This design was run with a modified .lib file in place of the original IHP SG13G2 PDK's. Gate delays, capacitances and power were changed (see the excerpt below), so these are not the results of the original IHP SG13G2. The PDK's .lef, .gds and wire RC files are unchanged.

<file path="src/rtl/pnd_arbiter_if.sv">
// pnd_arbiter_if: requester and response handshake bundle for pnd_arbiter
interface pnd_arbiter_if #(
  parameter int N_REQ = 4,
  parameter int CNT_W = 8
);
  localparam int ID_W = $clog2(N_REQ);
  logic [N_REQ-1:0] req_valid;
  logic [N_REQ-1:0] req_ready;
  logic [3*N_REQ-1:0] req_value;
  logic rsp_valid;
  logic rsp_ready;
  logic [ID_W-1:0] rsp_id;
  logic [2:0] rsp_value;
  logic rsp_prime;
  logic [CNT_W-1:0] eval_count;
  logic [CNT_W-1:0] prime_count;
  modport master (
    output req_valid, req_value, rsp_ready,
    input  req_ready, rsp_valid, rsp_id, rsp_value, rsp_prime, eval_count, prime_count
  );
  modport slave (
    input  req_valid, req_value, rsp_ready,
    output req_ready, rsp_valid, rsp_id, rsp_value, rsp_prime, eval_count, prime_count
  );
endinterface

</file>
<file path="src/rtl/pnd_arbiter.sv">
// pnd_arbiter: round-robin sharing of one 3-bit prime detector between N_REQ requesters
module pnd_arbiter #(
  parameter int N_REQ = 4,
  parameter int CNT_W = 8
) (
  input logic clk,
  input logic rst_n,
  pnd_arbiter_if.slave bus
);
  localparam int ID_W = $clog2(N_REQ);
  typedef enum logic [1:0] {IDLE, EVAL, RESP} state_t;
  state_t state;
  logic [ID_W-1:0] ptr, win, op_id;
  logic [2:0] op_val, win_val;
  logic prime;
  // descending k so the nearest valid requester at or after ptr wins
  always_comb begin
    win = ptr;
    win_val = '0;
    for (int k = N_REQ - 1; k >= 0; k--)
      for (int i = 0; i < N_REQ; i++)
        if (i == (int'(ptr) + k) % N_REQ && bus.req_valid[i]) win = ID_W'(i);
    for (int i = 0; i < N_REQ; i++)
      if (win == ID_W'(i)) win_val = bus.req_value[3*i +: 3];
  end
  always_comb begin
    bus.req_ready = '0;
    for (int i = 0; i < N_REQ; i++)
      bus.req_ready[i] = rst_n && state == IDLE && bus.req_valid[i] && win == ID_W'(i);
  end
  // detector: a=bit0, b=bit1, c=bit2; prime for 2,3,5,7
  assign prime = (op_val[1] & ~op_val[2]) | (op_val[2] & op_val[0]);
  always_ff @(posedge clk)
    if (!rst_n) begin
      state <= IDLE;
      ptr <= '0;
      op_id <= '0;
      op_val <= '0;
      bus.rsp_valid <= 1'b0;
      bus.rsp_id <= '0;
      bus.rsp_value <= '0;
      bus.rsp_prime <= 1'b0;
      bus.eval_count <= '0;
      bus.prime_count <= '0;
    end else
      case (state)
        IDLE:
          if (|(bus.req_valid & bus.req_ready)) begin
            op_val <= win_val;
            op_id <= win;
            state <= EVAL;
          end
        EVAL: begin
          bus.rsp_value <= op_val;
          bus.rsp_id <= op_id;
          bus.rsp_prime <= prime;
          bus.rsp_valid <= 1'b1;
          state <= RESP;
        end
        RESP:
          if (bus.rsp_ready) begin
            bus.rsp_valid <= 1'b0;
            bus.eval_count <= bus.eval_count + CNT_W'(bus.eval_count != '1);
            bus.prime_count <= bus.prime_count + CNT_W'(bus.rsp_prime && bus.prime_count != '1);
            ptr <= bus.rsp_id == ID_W'(N_REQ - 1) ? '0 : bus.rsp_id + 1'b1;
            state <= IDLE;
          end
        default: state <= IDLE;
      endcase
endmodule

</file>
<file path="src/flat_wrapper.sv">
// flat-port wrapper written by rule: the top's interface ports become plain ports
module pnd_arbiter_flat 
#(
  parameter int N_REQ = 4,
  parameter int CNT_W = 8
)
  (clk, rst_n, bus_req_valid, bus_req_value, bus_rsp_ready, bus_req_ready, bus_rsp_valid, bus_rsp_id, bus_rsp_value, bus_rsp_prime, bus_eval_count, bus_prime_count);
  pnd_arbiter_if #(.N_REQ(N_REQ), .CNT_W(CNT_W)) bus_i ();
  input logic clk;
  input logic rst_n;
  input wire logic [$bits(bus_i.req_valid)-1:0] bus_req_valid;
  input wire logic [$bits(bus_i.req_value)-1:0] bus_req_value;
  input wire logic [$bits(bus_i.rsp_ready)-1:0] bus_rsp_ready;
  output wire logic [$bits(bus_i.req_ready)-1:0] bus_req_ready;
  output wire logic [$bits(bus_i.rsp_valid)-1:0] bus_rsp_valid;
  output wire logic [$bits(bus_i.rsp_id)-1:0] bus_rsp_id;
  output wire logic [$bits(bus_i.rsp_value)-1:0] bus_rsp_value;
  output wire logic [$bits(bus_i.rsp_prime)-1:0] bus_rsp_prime;
  output wire logic [$bits(bus_i.eval_count)-1:0] bus_eval_count;
  output wire logic [$bits(bus_i.prime_count)-1:0] bus_prime_count;
  assign bus_i.req_valid = bus_req_valid;
  assign bus_i.req_value = bus_req_value;
  assign bus_i.rsp_ready = bus_rsp_ready;
  assign bus_req_ready = bus_i.req_ready;
  assign bus_rsp_valid = bus_i.rsp_valid;
  assign bus_rsp_id = bus_i.rsp_id;
  assign bus_rsp_value = bus_i.rsp_value;
  assign bus_rsp_prime = bus_i.rsp_prime;
  assign bus_eval_count = bus_i.eval_count;
  assign bus_prime_count = bus_i.prime_count;
  pnd_arbiter #(.N_REQ(N_REQ), .CNT_W(CNT_W)) u_core (.clk(clk), .rst_n(rst_n), .bus(bus_i));
endmodule
</file>
<file path="config.mk">
export PLATFORM = ihp-sg13g2
export DESIGN_NAME = pnd_arbiter_flat
export DESIGN_NICKNAME = d
export VERILOG_FILES = /design/src/rtl/pnd_arbiter_if.sv /design/src/rtl/pnd_arbiter.sv /design/src/flat_wrapper.sv
export SDC_FILE = /design/constraint.sdc
export NUM_CORES = 1
export LEC_CHECK = 0
export BUFFER_PORTS_ARGS = -buffer_cell sg13g2_buf_4
export CAP_MARGIN = 20
export CELL_PAD_IN_SITES_DETAIL_PLACEMENT = 1
export CELL_PAD_IN_SITES_GLOBAL_PLACEMENT = 2
export CORE_MARGIN = 25
export CORE_UTILIZATION = 35
export DETAILED_ROUTE_END_ITERATION = 12
export LIB_FILES = /design/modified/sg13g2_stdcell_typ_1p20V_25C.lib
export PLACE_DENSITY = 0.8
export SYNTH_ARGS = -nofsm -noshare
export SYNTH_HDL_FRONTEND = slang
export SYNTH_SLANG_ARGS = --single-unit
export TNS_END_PERCENT = 10
</file>
<file path="constraint.sdc">
create_clock -name clk -period 1.2 [get_ports clk]
set_clock_uncertainty 0.2 [all_clocks]
set_input_delay 0.12 -clock clk [delete_from_list [all_inputs] [get_ports clk]]
set_output_delay 0.12 -clock clk [all_outputs]
set_load 0.05 [all_outputs]
</file>
<file path="ihp-sg13g2_excerpts/config.mk">
# From ihp-sg13g2/config.mk (excerpt)
# A value set with ?= is a default, which the design's own settings replace.
export DONT_USE_CELLS += \
sg13g2_lgcp_1 \
sg13g2_sighold \
sg13g2_slgcp_1 \
sg13g2_dfrbp_2
export IO_PLACER_V ?= Metal2
export IO_PLACER_H ?= Metal3
export CORE_MARGIN ?= 17.5
export PLACE_DENSITY ?= 0.65
export MIN_ROUTING_LAYER    ?= Metal2
export MAX_ROUTING_LAYER    ?= Metal5
</file>
<file path="ihp-sg13g2_excerpts/tech.lef">
# From ihp-sg13g2/lef/sg13g2_tech.lef (excerpt)
LAYER Metal1
  TYPE ROUTING ;
  DIRECTION HORIZONTAL ;
  PITCH 0.42 ;
  WIDTH 0.16 ;
END Metal1
LAYER Metal2
  TYPE ROUTING ;
  DIRECTION VERTICAL ;
  PITCH 0.48 ;
  WIDTH 0.20 ;
END Metal2
LAYER Metal3
  TYPE ROUTING ;
  DIRECTION HORIZONTAL ;
  PITCH 0.42 ;
  WIDTH 0.20 ;
END Metal3
LAYER Metal4
  TYPE ROUTING ;
  DIRECTION VERTICAL ;
  PITCH 0.48 ;
  WIDTH 0.20 ;
END Metal4
LAYER Metal5
  TYPE ROUTING ;
  DIRECTION HORIZONTAL ;
  PITCH 0.42 ;
  WIDTH 0.20 ;
END Metal5
# From ihp-sg13g2/lef/sg13g2_stdcell.lef (excerpt)
SITE CoreSite
  CLASS CORE ;
  SIZE 0.48 BY 3.78 ;
END CoreSite
</file>
<file path="ihp-sg13g2_excerpts/setRC.tcl">
# From ihp-sg13g2/setRC.tcl (excerpt)
# Resistance in kohm and capacitance in pF, per um of wire. Final timing uses extracted values instead.
set_layer_rc -layer Metal2 -resistance 2.53519E-03 -capacitance 1.69121E-04
set_layer_rc -layer Metal3 -resistance 1.54329E-03 -capacitance 1.82832E-04
set_layer_rc -layer Metal4 -resistance 6.31424E-04 -capacitance 1.66454E-04
set_layer_rc -layer Metal5 -resistance 6.84051E-04 -capacitance 8.57431E-05
set_wire_rc -signal -resistance 2.07259E-03 -capacitance 1.73072E-04
set_wire_rc -clock -resistance 2.48603E-03 -capacitance 1.44812E-04
</file>
<file path="ihp-sg13g2_excerpts/modified/cells.lib">
/* modified .lib (not the original values) */
/* Excerpt of the modified library that the flow read. It holds, for a selection of cell families,
   the type with the most total area after synthesis of run 1. Some cells of the worst setup path
   after layout of run 1 are included. Some of that path's arcs have their delay table, with only
   the index points near the path's slews and loads. Further tables are examples, with their first
   few index points only. Everything else is left out. */
/* /design/modified/sg13g2_stdcell_typ_1p20V_25C.lib (modified) */
library (sg13g2_stdcell_typ_1p20V_25C) {
  delay_model : table_lookup;
  capacitive_load_unit (1,pf);
  leakage_power_unit : "1pW";
  time_unit : "1ns";
  voltage_unit : "1V";
  input_threshold_pct_fall : 50;
  input_threshold_pct_rise : 50;
  nom_voltage : 1.2;
  output_threshold_pct_fall : 50;
  output_threshold_pct_rise : 50;
  slew_lower_threshold_pct_fall : 20;
  slew_lower_threshold_pct_rise : 20;
  slew_upper_threshold_pct_fall : 80;
  slew_upper_threshold_pct_rise : 80;
  power_lut_template (POWER_7x7ds1) {
    variable_1 : input_transition_time;
    variable_2 : total_output_net_capacitance;
  }
  lu_table_template (TIMING_DELAY_7x7ds1) {
    variable_1 : input_net_transition;
    variable_2 : total_output_net_capacitance;
  }
  power_lut_template (passive_POWER_7x1ds1) {
    variable_1 : input_transition_time;
  }
  cell (sg13g2_a21oi_1) {
    area : 9.072;
    cell_leakage_power : 175.15;
    pin (Y) {
      direction : "output";
      function : "!((A1*A2)+B1)";
      timing () {
        related_pin : "A2";
        timing_sense : negative_unate;
        timing_type : combinational;
        cell_rise (TIMING_DELAY_7x7ds1) {
          index_1 ("0.0186, 0.0966");
          index_2 ("0.001, 0.0234, 0.039");
          values ( \
            "0.0510993, 0.173399, 0.257422", \
            "0.0773058, 0.204262, 0.288416" \
          );
        }
      }
      internal_power () {
        related_pin : "B1";
        rise_power (POWER_7x7ds1) {
          index_1 ("0.0186, 0.0966, 0.174");
          index_2 ("0.001, 0.0234, 0.039");
          values ( \
            "0.00200635, 0.00240666, 0.00236973", \
            "0.00195317, 0.00218401, 0.00222698", \
            "0.00209094, 0.00211552, 0.00216876" \
          );
        }
      }
    }
    pin (A1) {
      direction : "input";
      capacitance : 0.0029235;
    }
    pin (A2) {
      direction : "input";
      capacitance : 0.00295801;
    }
    pin (B1) {
      direction : "input";
      capacitance : 0.00279194;
    }
  }
  cell (sg13g2_and2_1) {
    area : 9.072;
    cell_leakage_power : 280.724;
    pin (X) {
      direction : "output";
      function : "(A*B)";
      timing () {
        related_pin : "A";
        timing_sense : positive_unate;
        timing_type : combinational;
        cell_rise (TIMING_DELAY_7x7ds1) {
          index_1 ("0.0186, 0.0966, 0.174");
          index_2 ("0.001, 0.0234, 0.039");
          values ( \
            "0.0477342, 0.097259, 0.128725", \
            "0.0709108, 0.121136, 0.152548", \
            "0.0861199, 0.13694, 0.168515" \
          );
        }
      }
      internal_power () {
        related_pin : "B";
        rise_power (POWER_7x7ds1) {
          index_1 ("0.0186, 0.0966");
          index_2 ("0.001, 0.0234");
          values ( \
            "0.00603917, 0.00635022", \
            "0.00584864, 0.00612708" \
          );
        }
      }
    }
    pin (A) {
      direction : "input";
      capacitance : 0.0030765;
    }
    pin (B) {
      direction : "input";
      capacitance : 0.00306871;
    }
  }
  cell (sg13g2_buf_1) {
    area : 7.2576;
    cell_leakage_power : 222.84;
    pin (X) {
      direction : "output";
      function : "A";
    }
    pin (A) {
      direction : "input";
      capacitance : 0.00294241;
    }
  }
  cell (sg13g2_buf_4) {
    area : 14.5152;
    pin (X) {
      direction : "output";
      function : "A";
      timing () {
        related_pin : "A";
        timing_sense : positive_unate;
        timing_type : combinational;
        cell_fall (TIMING_DELAY_7x7ds1) {
          index_1 ("0.0186, 0.0966");
          index_2 ("0.001, 0.0936, 0.156");
          values ( \
            "0.0412134, 0.0835864, 0.106959", \
            "0.0658978, 0.108936, 0.132413" \
          );
        }
      }
    }
    pin (A) {
      direction : "input";
      capacitance : 0.00481279;
    }
  }
  cell (sg13g2_dfrbpq_1) {
    area : 48.9888;
    cell_leakage_power : 908.718;
    pin (Q) {
      direction : "output";
      function : "IQ";
      timing () {
        related_pin : "CLK";
        timing_sense : non_unate;
        timing_type : rising_edge;
        cell_rise (TIMING_DELAY_7x7ds1) {
          index_1 ("0.0186, 0.0966, 0.174");
          index_2 ("0.001, 0.0234");
          values ( \
            "0.0797191, 0.112994", \
            "0.0988803, 0.132448", \
            "0.111972, 0.145478" \
          );
        }
      }
    }
    pin (CLK) {
      direction : "input";
      capacitance : 0.00401604;
      internal_power () {
        rise_power (passive_POWER_7x1ds1) {
          index_1 ("0.0186, 0.0966, 0.174");
          values ( \
            "0.0079537, 0.00767556, 0.00769457" \
          );
        }
      }
    }
    pin (D) {
      direction : "input";
      capacitance : 0.00205845;
    }
    pin (RESET_B) {
      direction : "input";
      capacitance : 0.00737566;
    }
    ff (IQ,IQN) {
      clear : "RESET_B'";
      clocked_on : "CLK";
      next_state : "D";
    }
  }
  cell (sg13g2_dlygate4sd3_1) {
    area : 16.3296;
    pin (X) {
      direction : "output";
      function : "A";
      timing () {
        related_pin : "A";
        timing_sense : positive_unate;
        timing_type : combinational;
        cell_rise (TIMING_DELAY_7x7ds1) {
          index_1 ("0.0186, 0.0966, 0.174");
          index_2 ("0.001, 0.0234");
          values ( \
            "0.227734, 0.27915", \
            "0.254542, 0.305983", \
            "0.274345, 0.325732" \
          );
        }
      }
    }
    pin (A) {
      direction : "input";
      capacitance : 0.00195228;
    }
  }
  cell (sg13g2_inv_1) {
    area : 5.4432;
    cell_leakage_power : 140.497;
    pin (Y) {
      direction : "output";
      function : "!(A)";
      timing () {
        related_pin : "A";
        timing_sense : negative_unate;
        timing_type : combinational;
        cell_rise (TIMING_DELAY_7x7ds1) {
          index_1 ("0.0186, 0.0966, 0.174");
          index_2 ("0.001, 0.0234");
          values ( \
            "0.0176856, 0.0730113", \
            "0.0342567, 0.109546", \
            "0.042535, 0.138486" \
          );
        }
      }
    }
    pin (A) {
      direction : "input";
      capacitance : 0.00352696;
    }
  }
  cell (sg13g2_mux2_1) {
    area : 18.144;
    cell_leakage_power : 421.24;
    pin (X) {
      direction : "output";
      function : "(!S*A0)+(S*A1)";
      timing () {
        related_pin : "A0";
        timing_sense : positive_unate;
        timing_type : combinational;
        cell_rise (TIMING_DELAY_7x7ds1) {
          index_1 ("0.0186, 0.0966");
          index_2 ("0.001, 0.0234, 0.039");
          values ( \
            "0.074652, 0.141382, 0.183326", \
            "0.108209, 0.175254, 0.217289" \
          );
        }
      }
    }
    pin (A0) {
      direction : "input";
      capacitance : 0.00344788;
    }
    pin (A1) {
      direction : "input";
      capacitance : 0.00357692;
    }
    pin (S) {
      direction : "input";
      capacitance : 0.00626238;
    }
  }
  cell (sg13g2_nand3_1) {
    area : 9.072;
    cell_leakage_power : 173.498;
    pin (Y) {
      direction : "output";
      function : "!(A*B*C)";
      timing () {
        related_pin : "A";
        timing_sense : negative_unate;
        timing_type : combinational;
        cell_rise (TIMING_DELAY_7x7ds1) {
          index_1 ("0.0186, 0.0966");
          index_2 ("0.001, 0.0234, 0.039");
          values ( \
            "0.0166521, 0.0581017, 0.0862069", \
            "0.0320412, 0.0860392, 0.115048" \
          );
        }
      }
    }
    pin (A) {
      direction : "input";
      capacitance : 0.00302376;
    }
    pin (B) {
      direction : "input";
      capacitance : 0.00315996;
    }
    pin (C) {
      direction : "input";
      capacitance : 0.00312813;
    }
  }
  cell (sg13g2_nor2_1) {
    area : 7.2576;
    cell_leakage_power : 115.264;
    pin (Y) {
      direction : "output";
      function : "!(A+B)";
      timing () {
        related_pin : "A";
        timing_sense : negative_unate;
        timing_type : combinational;
        cell_rise (TIMING_DELAY_7x7ds1) {
          index_1 ("0.0186, 0.0966");
          index_2 ("0.001, 0.0234");
          values ( \
            "0.0318804, 0.131417", \
            "0.0498641, 0.15507" \
          );
        }
      }
    }
    pin (A) {
      direction : "input";
      capacitance : 0.00434817;
    }
    pin (B) {
      direction : "input";
      capacitance : 0.00417426;
    }
  }
  cell (sg13g2_o21ai_1) {
    area : 9.072;
    cell_leakage_power : 153.234;
    pin (Y) {
      direction : "output";
      function : "!((A1+A2)*B1)";
      timing () {
        related_pin : "A2";
        timing_sense : negative_unate;
        timing_type : combinational;
        cell_fall (TIMING_DELAY_7x7ds1) {
          index_1 ("0.0186, 0.0966");
          index_2 ("0.001, 0.0234, 0.039");
          values ( \
            "0.0302782, 0.102928, 0.152352", \
            "0.0481755, 0.129931, 0.179993" \
          );
        }
      }
    }
    pin (A1) {
      direction : "input";
      capacitance : 0.00323669;
    }
    pin (A2) {
      direction : "input";
      capacitance : 0.00320698;
    }
    pin (B1) {
      direction : "input";
      capacitance : 0.00308124;
    }
  }
  cell (sg13g2_or2_1) {
    area : 9.072;
    cell_leakage_power : 130.98;
    pin (X) {
      direction : "output";
      function : "(A+B)";
      timing () {
        related_pin : "A";
        timing_sense : positive_unate;
        timing_type : combinational;
        cell_rise (TIMING_DELAY_7x7ds1) {
          index_1 ("0.0186, 0.0966");
          index_2 ("0.001, 0.0234");
          values ( \
            "0.0450934, 0.0978728", \
            "0.0748243, 0.128022" \
          );
        }
      }
    }
    pin (A) {
      direction : "input";
      capacitance : 0.00234531;
    }
    pin (B) {
      direction : "input";
      capacitance : 0.00218226;
    }
  }
  cell (sg13g2_tiehi) {
    area : 7.2576;
    cell_leakage_power : 90.0025;
    pin (L_HI) {
      direction : "output";
      function : "1";
    }
  }
  cell (sg13g2_xor2_1) {
    area : 14.5152;
    cell_leakage_power : 375.179;
    pin (X) {
      direction : "output";
      function : "(A^B)";
      timing () {
        related_pin : "A";
        timing_sense : non_unate;
        timing_type : combinational;
        cell_rise (TIMING_DELAY_7x7ds1) {
          index_1 ("0.0186, 0.0966");
          index_2 ("0.001, 0.0234");
          values ( \
            "0.038172, 0.123934", \
            "0.0567707, 0.145449" \
          );
        }
      }
    }
    pin (A) {
      direction : "input";
      capacitance : 0.00591763;
    }
    pin (B) {
      direction : "input";
      capacitance : 0.00528968;
    }
  }
}
</file>
Results with the modified .lib:
# ---- Cells and area after synthesis of run 1, for the excerpt's cell types
# cell n area_um2
set synth_cell_usage {}
lappend synth_cell_usage {dfrbpq_1 32 1567.6}
lappend synth_cell_usage {a21oi_1 17 154.2}
lappend synth_cell_usage {and2_1 17 154.2}
lappend synth_cell_usage {nor2_1 21 152.4}
lappend synth_cell_usage {nand3_1 16 145.2}
lappend synth_cell_usage {xor2_1 9 130.6}
lappend synth_cell_usage {mux2_1 6 108.9}
lappend synth_cell_usage {o21ai_1 11 99.8}
lappend synth_cell_usage {inv_1 12 65.3}
lappend synth_cell_usage {buf_1 7 50.8}
lappend synth_cell_usage {or2_1 2 18.1}
lappend synth_cell_usage {buf_4 1 14.5}
lappend synth_cell_usage {tiehi 1 7.3}
lappend synth_cell_usage {{other types (17)} 76 838.3}
lappend synth_cell_usage {total 228 3507.2}

# ---- Slew, load and delay along the final worst setup path of run 1
# With extracted wires. A load is pins plus wire; the timer also models wire resistance, so a delay can differ from the table's value at that load.
dict set report layout_path_start {
  path_kind {input to register}
  input_arrival_ns 0.1200
}
# cell arc edge_in_out input_wire_delay_ns input_transition_ns fanout load_cap_pF cell_delay_ns
set layout_arcs {}
lappend layout_arcs {dlygate4sd3_1 {A to X} {fall to fall} 0.0000 0.0001 1 0.0054 0.2402}
lappend layout_arcs {buf_4 {A to X} {fall to fall} 0.0000 0.0286 2 0.0072 0.0472}
lappend layout_arcs {inv_1 {A to Y} {fall to rise} 0.0000 0.0139 2 0.0102 0.0389}
lappend layout_arcs {o21ai_1 {A2 to Y} {rise to fall} 0.0001 0.0402 1 0.0024 0.0401}
lappend layout_arcs {dlygate4sd3_1 {A to X} {fall to fall} 0.0000 0.0294 1 0.0061 0.2525}
lappend layout_arcs {a21oi_1 {A2 to Y} {fall to rise} 0.0001 0.0299 1 0.0033 0.0673}
lappend layout_arcs {dlygate4sd3_1 {A to X} {rise to rise} 0.0000 0.0513 1 0.0033 0.2442}
dict set report layout_capture {
  t_arrival_ns 1.0507
  required_time_ns 1.0870
  path_slack_ns 0.0363
}

Results with the modified .lib:
==> flow_metrics.env, run 1 <==
export IMPL_switching_share=0.2553
export IMPL_rsz0062_at_grt="no"
export IMPL_cts_tree="built"
export IMPL_multiInputGateArea_mm2=0.001794
export IMPL_yosys_area_top_type="dfrbpq_1"
export IMPL_syn_inst=228
export IMPL_hpwl_mm=6.139
export IMPL_synth_area_top_cells="dfrbpq_1 (45%), a21oi_1 (4.4%), and2_1 (4.4%)"
export IMPL_drv_slew=0
export IMPL_vias=1832
export IMPL_dieArea_mm2=0.02253
export IMPL_timing_final_crit_share=0.9698
export IMPL_finalCriticalPeriod_ns=1.164
export IMPL_timing_setup_tns_ns=0
export IMPL_ys_seq_area_frac=0.4470
export IMPL_grt_pass1_wl_mm=12.69
export IMPL_fin_hold_ws_ns=-0.002041
export IMPL_combPwrFrac=0.159
export IMPL_reg2reg_slack_ns=0.21
export IMPL_grt_max_degree=9
export IMPL_clock_sinks=32
export IMPL_arrival_ns=1.05
export IMPL_core_mm2=0.009765
export IMPL_wirelength_mm=7.767
export IMPL_postSynthAreaPerCell_um2=15.38
export IMPL_dr_pass1_iters=4
export IMPL_cts_root_buf="buf_4"
export IMPL_antenna_found_initial=0
export IMPL_grt_use_metal3=0.08157
export IMPL_io_buffers=45
export IMPL_clk_latency_ns=0.15
export IMPL_ys_flop_type="dfrbpq_1"
export IMPL_violations="negative hold slack"
export IMPL_synth_area_mm2=0.003507
export IMPL_drv_fanout=0
export IMPL_place_area_mm2=0.004387
export IMPL_power_mw=1.958
export IMPL_track_usage=0.05105
export IMPL_ant_nets=0
export IMPL_setup_violations=0
export IMPL_reg2reg_depth=4
export IMPL_synth_most_common_cell="dfrbpq_1"
export IMPL_ir_drop_mv=3.641
export IMPL_synth_seq_cells=32
export IMPL_die_w_um=150.1
export IMPL_drc=0
export IMPL_min_path_type="reg -> reg"
export IMPL_leakagePower_nw=496.8
export IMPL_drtIter0Drc=65
export IMPL_fillers=695
export IMPL_relSlewSlack=0.9117
export IMPL_ys_warn_count=1
export IMPL_yosysUniqueCellTypes=30
export IMPL_clockPowerShare=0.277
export IMPL_start_util=0.3592
export IMPL_ff_latch_area_mm2=0.001568
export IMPL_p_seq_frac=0.564
export IMPL_grtUsagemetal2=0.1278
export IMPL_ctsLongestPathBuffers=2
export IMPL_via_per_inst=5.518
export IMPL_synth_top_area_share=0.4470
export IMPL_drv_cap=0
export IMPL_areaGrowthSynthToFinish_pct=37.45
export IMPL_use_metal4=0
export IMPL_path_class="in -> reg"
export IMPL_critPathLaunchType="input port"
export IMPL_worst_pin_slew_ns=0.2215
export IMPL_grt_pass1_vias=2005
export IMPL_num_io_pins=46
export IMPL_gr_total_overflow=0
export IMPL_status="complete, but fails checks"
export IMPL_power_switching_uw=499.9
export IMPL_wl_per_cell_um=23.39
export IMPL_antenna_cells=0
export IMPL_busiest_layer="Metal2"
export IMPL_synth_common_cells="dfrbpq_1 (32), nor2_1 (21), a21oi_1 (17), and2_1 (17), nand2_1 (17)"
export IMPL_drive_above_1_share=0.1898
export IMPL_die_h_um=150.1
export IMPL_taps=0
export IMPL_max_clock_freq_mhz=859.3
export IMPL_critPathMaxFanout=2
export IMPL_cts_max_level=3
export IMPL_rows=26
export IMPL_holdPathStages=2
export IMPL_cts_inserted_buffers=9
export IMPL_final_area_mm2=0.004821
export IMPL_worstSetupEndpointType="flop"
export IMPL_p_int_mw=1.458
export IMPL_clk_pin_slew_ns=0.03
export IMPL_gp_congestion=0.5039
export IMPL_critical_path_required_ns=1.09
export IMPL_finalHoldViolCount=2
export IMPL_fin_nets=353
export IMPL_power_density_mw_per_mm2=406.1
## layout by cell type, fill, tap and decap left out, types with 3 or more instances in the layout
cell type      netlist  routed
nand2b_2             3       3
and3_1               3       3
nor3_1               3       3
nand4_1             10      10
dlygate4sd3_1        0      18
nand3b_1             4       4
o21ai_1             11      11
xor2_1               9       9
and2_1              17      17
nand2b_1             4       4
buf_4                1      54
a21o_1              10      10
inv_1               12      12
mux2_1               6       6
nor2b_1              3       3
nor2_1              21      21
buf_1                7       9
a21oi_1             17      17
nand2_1             17      17
xnor2_1              3       3
a221oi_1             6       6
tiehi                1      32
dfrbpq_1            32      32
nand3_1             16      16
## logic make-up after synthesis
family | Yosys count | synth area share
AND/OR/NAND/NOR | 110 | 0.2902
XOR/XNOR | 12 | 0.04966
flip-flops | 32 | 0.4470
other | 1 | 0.002069
buffers and inverters | 22 | 0.04242
multiplexers | 6 | 0.03104
AO/OA/AOI/OAI | 45 | 0.1376
## layer usage
metal,routed length (um),part of all wire
Metal5,0,0
Metal4,16,0.0021
Metal3,3394,0.44
Metal2,4356,0.56
## path summary, 6_finish.rpt
check                      startpoint                  endpoint
max reg2reg           u_core.state[0]      u_core.bus.rsp_valid
min          u_core.bus.eval_count[6]  u_core.bus.eval_count[6]
max                     bus_rsp_ready      u_core.bus.rsp_valid
min reg2reg  u_core.bus.eval_count[6]  u_core.bus.eval_count[6]
## critical path: stages
cell           delay, ns
dlygate4sd3_1       0.24
buf_4               0.05
inv_1               0.04
o21ai_1             0.04
dlygate4sd3_1       0.25
a21oi_1             0.07
dlygate4sd3_1       0.24
## state kept, by name, indices dropped and copies added (netlist names)
signal / flops
u_core.bus.rsp_prime: 1
u_core.bus.rsp_valid: 1
u_core.state: 2
u_core.bus.eval_count: 8
u_core.ptr: 2
u_core.bus.prime_count: 8
u_core.op_val: 3
u_core.bus.rsp_value: 3
u_core.op_id: 2
u_core.bus.rsp_id: 2
## final cells by class
cell class                 count  share of cell area
clock buffer                   9             0.02710
inverter                      12             0.01355
multi-input combinational    173              0.3722
sequential                    32              0.3252
tie                           32             0.04817
timing repair buffer          74              0.2138
## power by group through the flow
stage | clock, mW | sequential [mW] | combinational (mW)
global route | 0.614 | 1.11 | 0.345
floorplan | 0 | 1.13 | 0.147
finish | 0.543 | 1.10 | 0.311
global placement | 0 | 1.11 | 0.270
CTS | 0.565 | 1.10 | 0.313
detailed placement | 0 | 1.11 | 0.271
## per-stage QoR
stage	cells	setup slack, ns	hold WS, ns	utilization
2_1_floorplan	259	0.008331	-0.03704	-
3_3_place_gp	304	0.1907	-0.02813	0.4493
3_5_place_dp	304	0.1738	-0.02413	0.4493
4_1_cts	331	0.04208	0.00003744	0.4928
5_1_grt	332	0.001667	0.01783	0.4937
6_report	332	0.03627	-0.002041	0.4937
## timing repair
item                                    in CTS  in global routing
hold endpoints to repair                    16                  0
setup buffers                                0                  1
gates resized for setup                      0                  1
hold buffers                                18                  0
endpoints found under the setup margin       0                  3
(Power assumes the default switching activity.)
==> run 2: changes to the inputs <==
- CORE_MARGIN: 25 -> 17
- clock period: 1.2 -> 1.24 ns (I/O delays scaled with it)
Results with the modified .lib:
==> flow_metrics.env, run 2 (synthesis gave the netlist of run 1 again) <==
export IMPL_num_io_pins=46
export IMPL_status="complete, but fails checks"
export IMPL_arrival_ns=1.08
export IMPL_gr_total_overflow=0
export IMPL_cts_inserted_buffers=9
export IMPL_utilization=0.5113
export IMPL_slowest_stage="dlygate4sd3_1"
export IMPL_hpwl_mm=5.720
export IMPL_cts_root_buf="buf_4"
export IMPL_place_area_mm2=0.004384
export IMPL_cp_slowest_stage_delay_ns=0.25
export IMPL_antenna_found_initial=0
export IMPL_mostFrequentLayoutCells="buf_4 (54), tiehi (32), dfrbpq_1 (31)"
export IMPL_critical_path_required_ns=1.13
export IMPL_critPathMaxFanout=7
export IMPL_multiInputGateArea_mm2=0.001787
export IMPL_max_clock_freq_mhz=838.0
export IMPL_die_h_um=134.1
export IMPL_dp_worst_setup_slack_ns=0.1906
export IMPL_fin_nets=356
export IMPL_grt_pass1_vias=2083
export IMPL_die_w_um=134.1
export IMPL_rows=25
export IMPL_setup_violations=0
export IMPL_final_area_mm2=0.004801
export IMPL_relSlewSlack=0.9155
export IMPL_start_util=0.3735
export IMPL_track_usage=0.05842
export IMPL_grt_pass1_wl_mm=11.94
export IMPL_fillers=680
export IMPL_grt_max_degree=9
export IMPL_path_class="reg -> reg"
export IMPL_timing_final_crit_share=0.9624
export IMPL_via_per_inst=5.379
export IMPL_critPathLaunchType="flop"
export IMPL_dr_pass1_iters=4
export IMPL_cts_max_level=3
export IMPL_worstSetupEndpointType="flop"
export IMPL_finalCriticalPeriod_ns=1.193
export IMPL_core_mm2=0.009390
export IMPL_path_cells="nand2b_2 -> a21oi_2 -> buf_1 -> a221oi_1 -> a21o_1 -> nand3_1 -> dlygate4sd3_1"
export IMPL_cts_tree="built"
export IMPL_worst_pin_slew_ns=0.2118
export IMPL_antenna_cells=0
export IMPL_taps=0
export IMPL_fin_hold_ws_ns=-0.002467
export IMPL_clk_pin_slew_ns=0.03
export IMPL_largestRegisters="u_core.bus.eval_count: 8 flops, u_core.bus.prime_count: 8 flops"
export IMPL_drv_fanout=0
export IMPL_layout_cells_non_filler=335
export IMPL_drv_cap=0
export IMPL_gp_congestion=0.4718
export IMPL_wirelength_mm=7.255
export IMPL_dp_cells=305
export IMPL_finalHoldViolCount=1
export IMPL_ir_drop_mv=5.401
export IMPL_drive_above_1_share=0.1910
export IMPL_leakagePower_nw=453.0
export IMPL_clock_sinks=32
export IMPL_timing_setup_tns_ns=0
export IMPL_clk_latency_ns=0.15
export IMPL_drc=0
export IMPL_drtIter0Drc=88
export IMPL_min_path_type="reg -> reg"
export IMPL_ff_latch_area_mm2=0.001569
export IMPL_wl_per_cell_um=21.66
export IMPL_power_density_mw_per_mm2=395.4
export IMPL_io_buffers=45
export IMPL_drv_slew=0
export IMPL_dieArea_mm2=0.01798
export IMPL_ant_nets=0
export IMPL_violations="negative hold slack"
export IMPL_vias=1802
export IMPL_areaGrowthSynthToFinish_pct=36.89
export IMPL_ctsLongestPathBuffers=2
export IMPL_mostFrequentLayoutCell="buf_4"
export IMPL_setup_slack_ns=0.04668
## run 2: power breakdown
group          internal, mW  total (mW)  switching [mW]
logic                 0.130       0.298           0.168
clock network         0.235       0.530           0.295
registers              1.05        1.07          0.0239
total                  1.41        1.90           0.487
## run 2: layout make-up
class / count / share of cell area
Timing Repair Buffer: 77 / 0.2116
Sequential cell: 32 / 0.3269
Tie cell: 32 / 0.04837
Inverter: 12 / 0.01361
Multi-Input combinational cell: 173 / 0.3723
Clock buffer: 9 / 0.02721
## run 2: worst paths after layout
check                           cells past startpoint  slack [ns]                   endpoint                 startpoint
worst min register to register                      2      -0.002  u_core.bus.prime_count[6]  u_core.bus.prime_count[6]
worst min-delay path                                2      -0.002  u_core.bus.prime_count[6]  u_core.bus.prime_count[6]
worst max-delay path                                7        0.05           u_core.op_val[2]              u_core.ptr[0]
worst max register to register                      7        0.05           u_core.op_val[2]              u_core.ptr[0]
## run 2: timing repair
| item | CTS | global route |
|---|---|---|
| setup buffers | 0 | 7 |
| endpoints found under the hold margin | 11 | 0 |
| resized for setup | 0 | 3 |
| hold buffers | 14 | 0 |
| endpoints found under the setup margin | 0 | 4 |
## run 2: metrics by stage
step           hold slack [ns]  power, mW
6_report             -0.002467      1.898
3_5_place_dp          -0.02554      1.337
5_1_grt                0.01448      1.996
2_1_floorplan         -0.03704      1.237
3_3_place_gp          -0.02764      1.336
4_1_cts               0.001179      1.914
## run 2: critical path, delay by kind of cell, from the launching register on
kind / cells / cell delay, ns
compound gates: 3 / 0.39
simple gates: 2 / 0.11
buf+inv: 2 / 0.31
flops: 1 / 0.11
## run 2: layer usage
metal   wire length [um]  vias to the layer above  GRT usage  part of all wire
Metal5                 0                        -          0                 0
Metal1                 -                     1001          -                 -
Metal4                67                        0          0            0.0092
Metal3              3382                       12     0.1063              0.47
Metal2              3806                      789     0.1293              0.52
==> run 3: changes to the inputs <==
- ABC_AREA: not set -> 1
- CORE_UTILIZATION: 35 -> 34
- PLACE_DENSITY: 0.8 -> 0.81
Results with the modified .lib:
==> flow_metrics.env, run 3 <==
export IMPL_via_per_inst=5.025
export IMPL_yosysUniqueCellTypes=26
export IMPL_max_clock_freq_mhz=807.2
export IMPL_critical_path_required_ns=0.92
export IMPL_mostFrequentLayoutCell="buf_4"
export IMPL_finalCriticalPeriod_ns=1.239
export IMPL_grt_pass1_wl_mm=11.79
export IMPL_path_class="reg -> out"
export IMPL_dp_worst_setup_slack_ns=0.03393
export IMPL_rsz0062_at_grt="yes"
export IMPL_clockPowerShare=0.247
export IMPL_switching_share=0.3074
export IMPL_synth_most_common_cell="inv_1"
export IMPL_synth_simple_area_share=0.3392
export IMPL_yosys_area_top_type="dfrbpq_1"
export IMPL_antenna_found_initial=0
export IMPL_clk_latency_ns=0.15
export IMPL_clock_sinks=32
export IMPL_synth_compound_area_frac=0.08247
export IMPL_crit_top_cell="nand2_2"
export IMPL_gp_congestion=0.5143
export IMPL_path_cells="buf_4 -> nand3_1 -> nand2_2 -> nand2_2 -> nand2_2 -> nand2_2 -> nand2_2 -> nand2_2 -> nand2_2 -> nand2_2 -> nand2_2 -> nand2_2 -> nand2_2 -> nand3_1 -> inv_2 -> buf_8"
export IMPL_power_mw=2.171
export IMPL_min_path_type="reg -> reg"
export IMPL_worst_pin_slew_ns=0.2227
export IMPL_cts_max_level=3
export IMPL_num_io_pins=46
export IMPL_synthXorXnorAreaFrac=0.004124
export IMPL_start_util=0.3536
export IMPL_use_metal4=0
export IMPL_wl_per_cell_um=19.15
export IMPL_p_seq_frac=0.519
export IMPL_ys_seq_area_frac=0.4454
export IMPL_setup_violations=0
export IMPL_hpwl_mm=5.563
export IMPL_core_mm2=0.009954
export IMPL_drv_cap=0
export IMPL_clk_pin_slew_ns=0.03
export IMPL_slowest_stage="dfrbpq_2"
export IMPL_p_int_mw=1.503
export IMPL_synth_top_area_share=0.4454
export IMPL_synth_comb_area_leader="simple AND/OR/NAND/NOR gates"
export IMPL_syn_inst=262
export IMPL_ant_nets=0
export IMPL_io_buffers=45
export IMPL_grt_max_degree=9
export IMPL_fin_nets=388
export IMPL_synthMuxAreaShare=0
export IMPL_power_density_mw_per_mm2=456.7
export IMPL_multiInputGateArea_mm2=0.001520
export IMPL_rows=26
export IMPL_ys_warn_count=1
export IMPL_setup_slack_ns=0.001096
export IMPL_drv_fanout=0
export IMPL_leakagePower_nw=508.9
export IMPL_grt_pass1_vias=2015
export IMPL_grtUsagemetal2=0.1511
export IMPL_worstSetupEndpointType="output port"
export IMPL_fillers=748
export IMPL_dieArea_mm2=0.01843
export IMPL_ctsLongestPathBuffers=2
export IMPL_timing_final_crit_share=0.9991
export IMPL_synth_area_top_cells="dfrbpq_1 (45%), nand2_1 (9.3%), nand3_1 (8.2%)"
export IMPL_synth_common_cells="inv_1 (49), nand2_1 (45), dfrbpq_1 (32), nand3_1 (32), nand2_2 (16)"
export IMPL_ff_latch_area_mm2=0.001571
export IMPL_combPwrFrac=0.234
export IMPL_relSlewSlack=0.9112
export IMPL_drive_above_1_share=0.2670
export IMPL_cts_tree="built"
export IMPL_cts_inserted_buffers=9
export IMPL_synth_area_mm2=0.003520
export IMPL_die_h_um=135.8
export IMPL_die_w_um=135.8
export IMPL_postSynthAreaPerCell_um2=13.43
export IMPL_cp_slowest_stage_delay_ns=0.13
export IMPL_ir_drop_mv=3.087
export IMPL_power_switching_uw=667.3
export IMPL_largestRegisters="u_core.bus.eval_count: 8 flops, u_core.bus.prime_count: 8 flops"
export IMPL_busiest_layer="Metal2"
export IMPL_areaGrowthSynthToFinish_pct=35.05
export IMPL_drtIter0Drc=72
export IMPL_status="complete, no violations"
export IMPL_ys_flop_type="dfrbpq_1"
export IMPL_dr_pass1_iters=4
export IMPL_final_area_mm2=0.004754
export IMPL_critPathMaxFanout=6
export IMPL_drv_slew=0
export IMPL_arrival_ns=0.91
export IMPL_critPathLaunchType="flop"
export IMPL_vias=1844
export IMPL_grt_use_metal3=0.08617
export IMPL_synth_seq_cells=32
export IMPL_gr_total_overflow=0
export IMPL_mostFrequentLayoutCells="buf_4 (55), inv_1 (48), nand2_1 (43)"
export IMPL_finalHoldViolCount=0
export IMPL_drc=0
export IMPL_place_area_mm2=0.004404
export IMPL_taps=0
export IMPL_track_usage=0.05743
export IMPL_wirelength_mm=7.029
export IMPL_antenna_cells=0
export IMPL_cts_root_buf="buf_4"
run 3: path summary, 6_finish.rpt:
kind,start,end,slack [ns],depth (start not counted)
worst max register to register,u_core.ptr[0],u_core.op_val[1],0.07,22
worst min register to register,u_core.bus.rsp_value[0],u_core.bus.rsp_value[0],0.004,2
worst min-delay path,u_core.bus.rsp_value[0],u_core.bus.rsp_value[0],0.004,2
worst max-delay path,u_core.ptr[0],bus_req_ready[1],0.001,16
run 3: worst max-delay path: cells and delay by family (launching register included):
family	cells	cell delay [ns]
simple gates	13	0.47
buf+inv	3	0.19
flops	1	0.13
run 3: power groups by stage:
stage / logic [mW] / clock network, mW / registers, mW
CTS: 0.506 / 0.556 / 1.13
floorplan: 0.264 / 0 / 1.18
global placement: 0.451 / 0 / 1.14
finish: 0.508 / 0.536 / 1.13
global route: 0.571 / 0.599 / 1.14
detailed placement: 0.455 / 0 / 1.14
run 3: area by class of cell:
| cell class | count | area share |
|---|---|---|
| flip-flops and latches | 32 | 0.3305 |
| multi-input cells | 165 | 0.3198 |
| inverters | 57 | 0.07176 |
| clock buffers | 9 | 0.02748 |
| tie cells | 32 | 0.04885 |
| repair buffers | 72 | 0.2015 |
run 3: cells by family after synthesis:
logic type	after synthesis
AOI/OAI and AO/OA	30
xor gates and xnor gates	1
buffers and inverters	64
DFF	32
other	1
and+or+nand+nor	134
run 3: what timing repair did:
item,in CTS,in global routing
gates resized for setup,9,13
setup buffers,7,0
gates cloned,0,0
pin swaps,2,1
hold buffers,7,0
setup endpoints to repair,4,10
hold endpoints to repair,12,0
run 3: routing by layer:
layer   share of wire  wire length [um]
Metal5              0                 0
Metal3           0.43              3021
Metal2           0.56              3970
Metal4         0.0051                36
run 3: through the flow:
step / setup TNS [ns] / hold slack [ns] / util / std cells
finish: 0 / 0.003511 / 0.4776 / 367
global route: -0.3552 / 0.01594 / 0.4776 / 367
CTS: -0.02127 / 0.001846 / 0.4750 / 370
detailed placement: 0 / -0.01798 / 0.4424 / 347
global placement: 0 / -0.01818 / 0.4424 / 347
floorplan: 0 / -0.03165 / - / 293
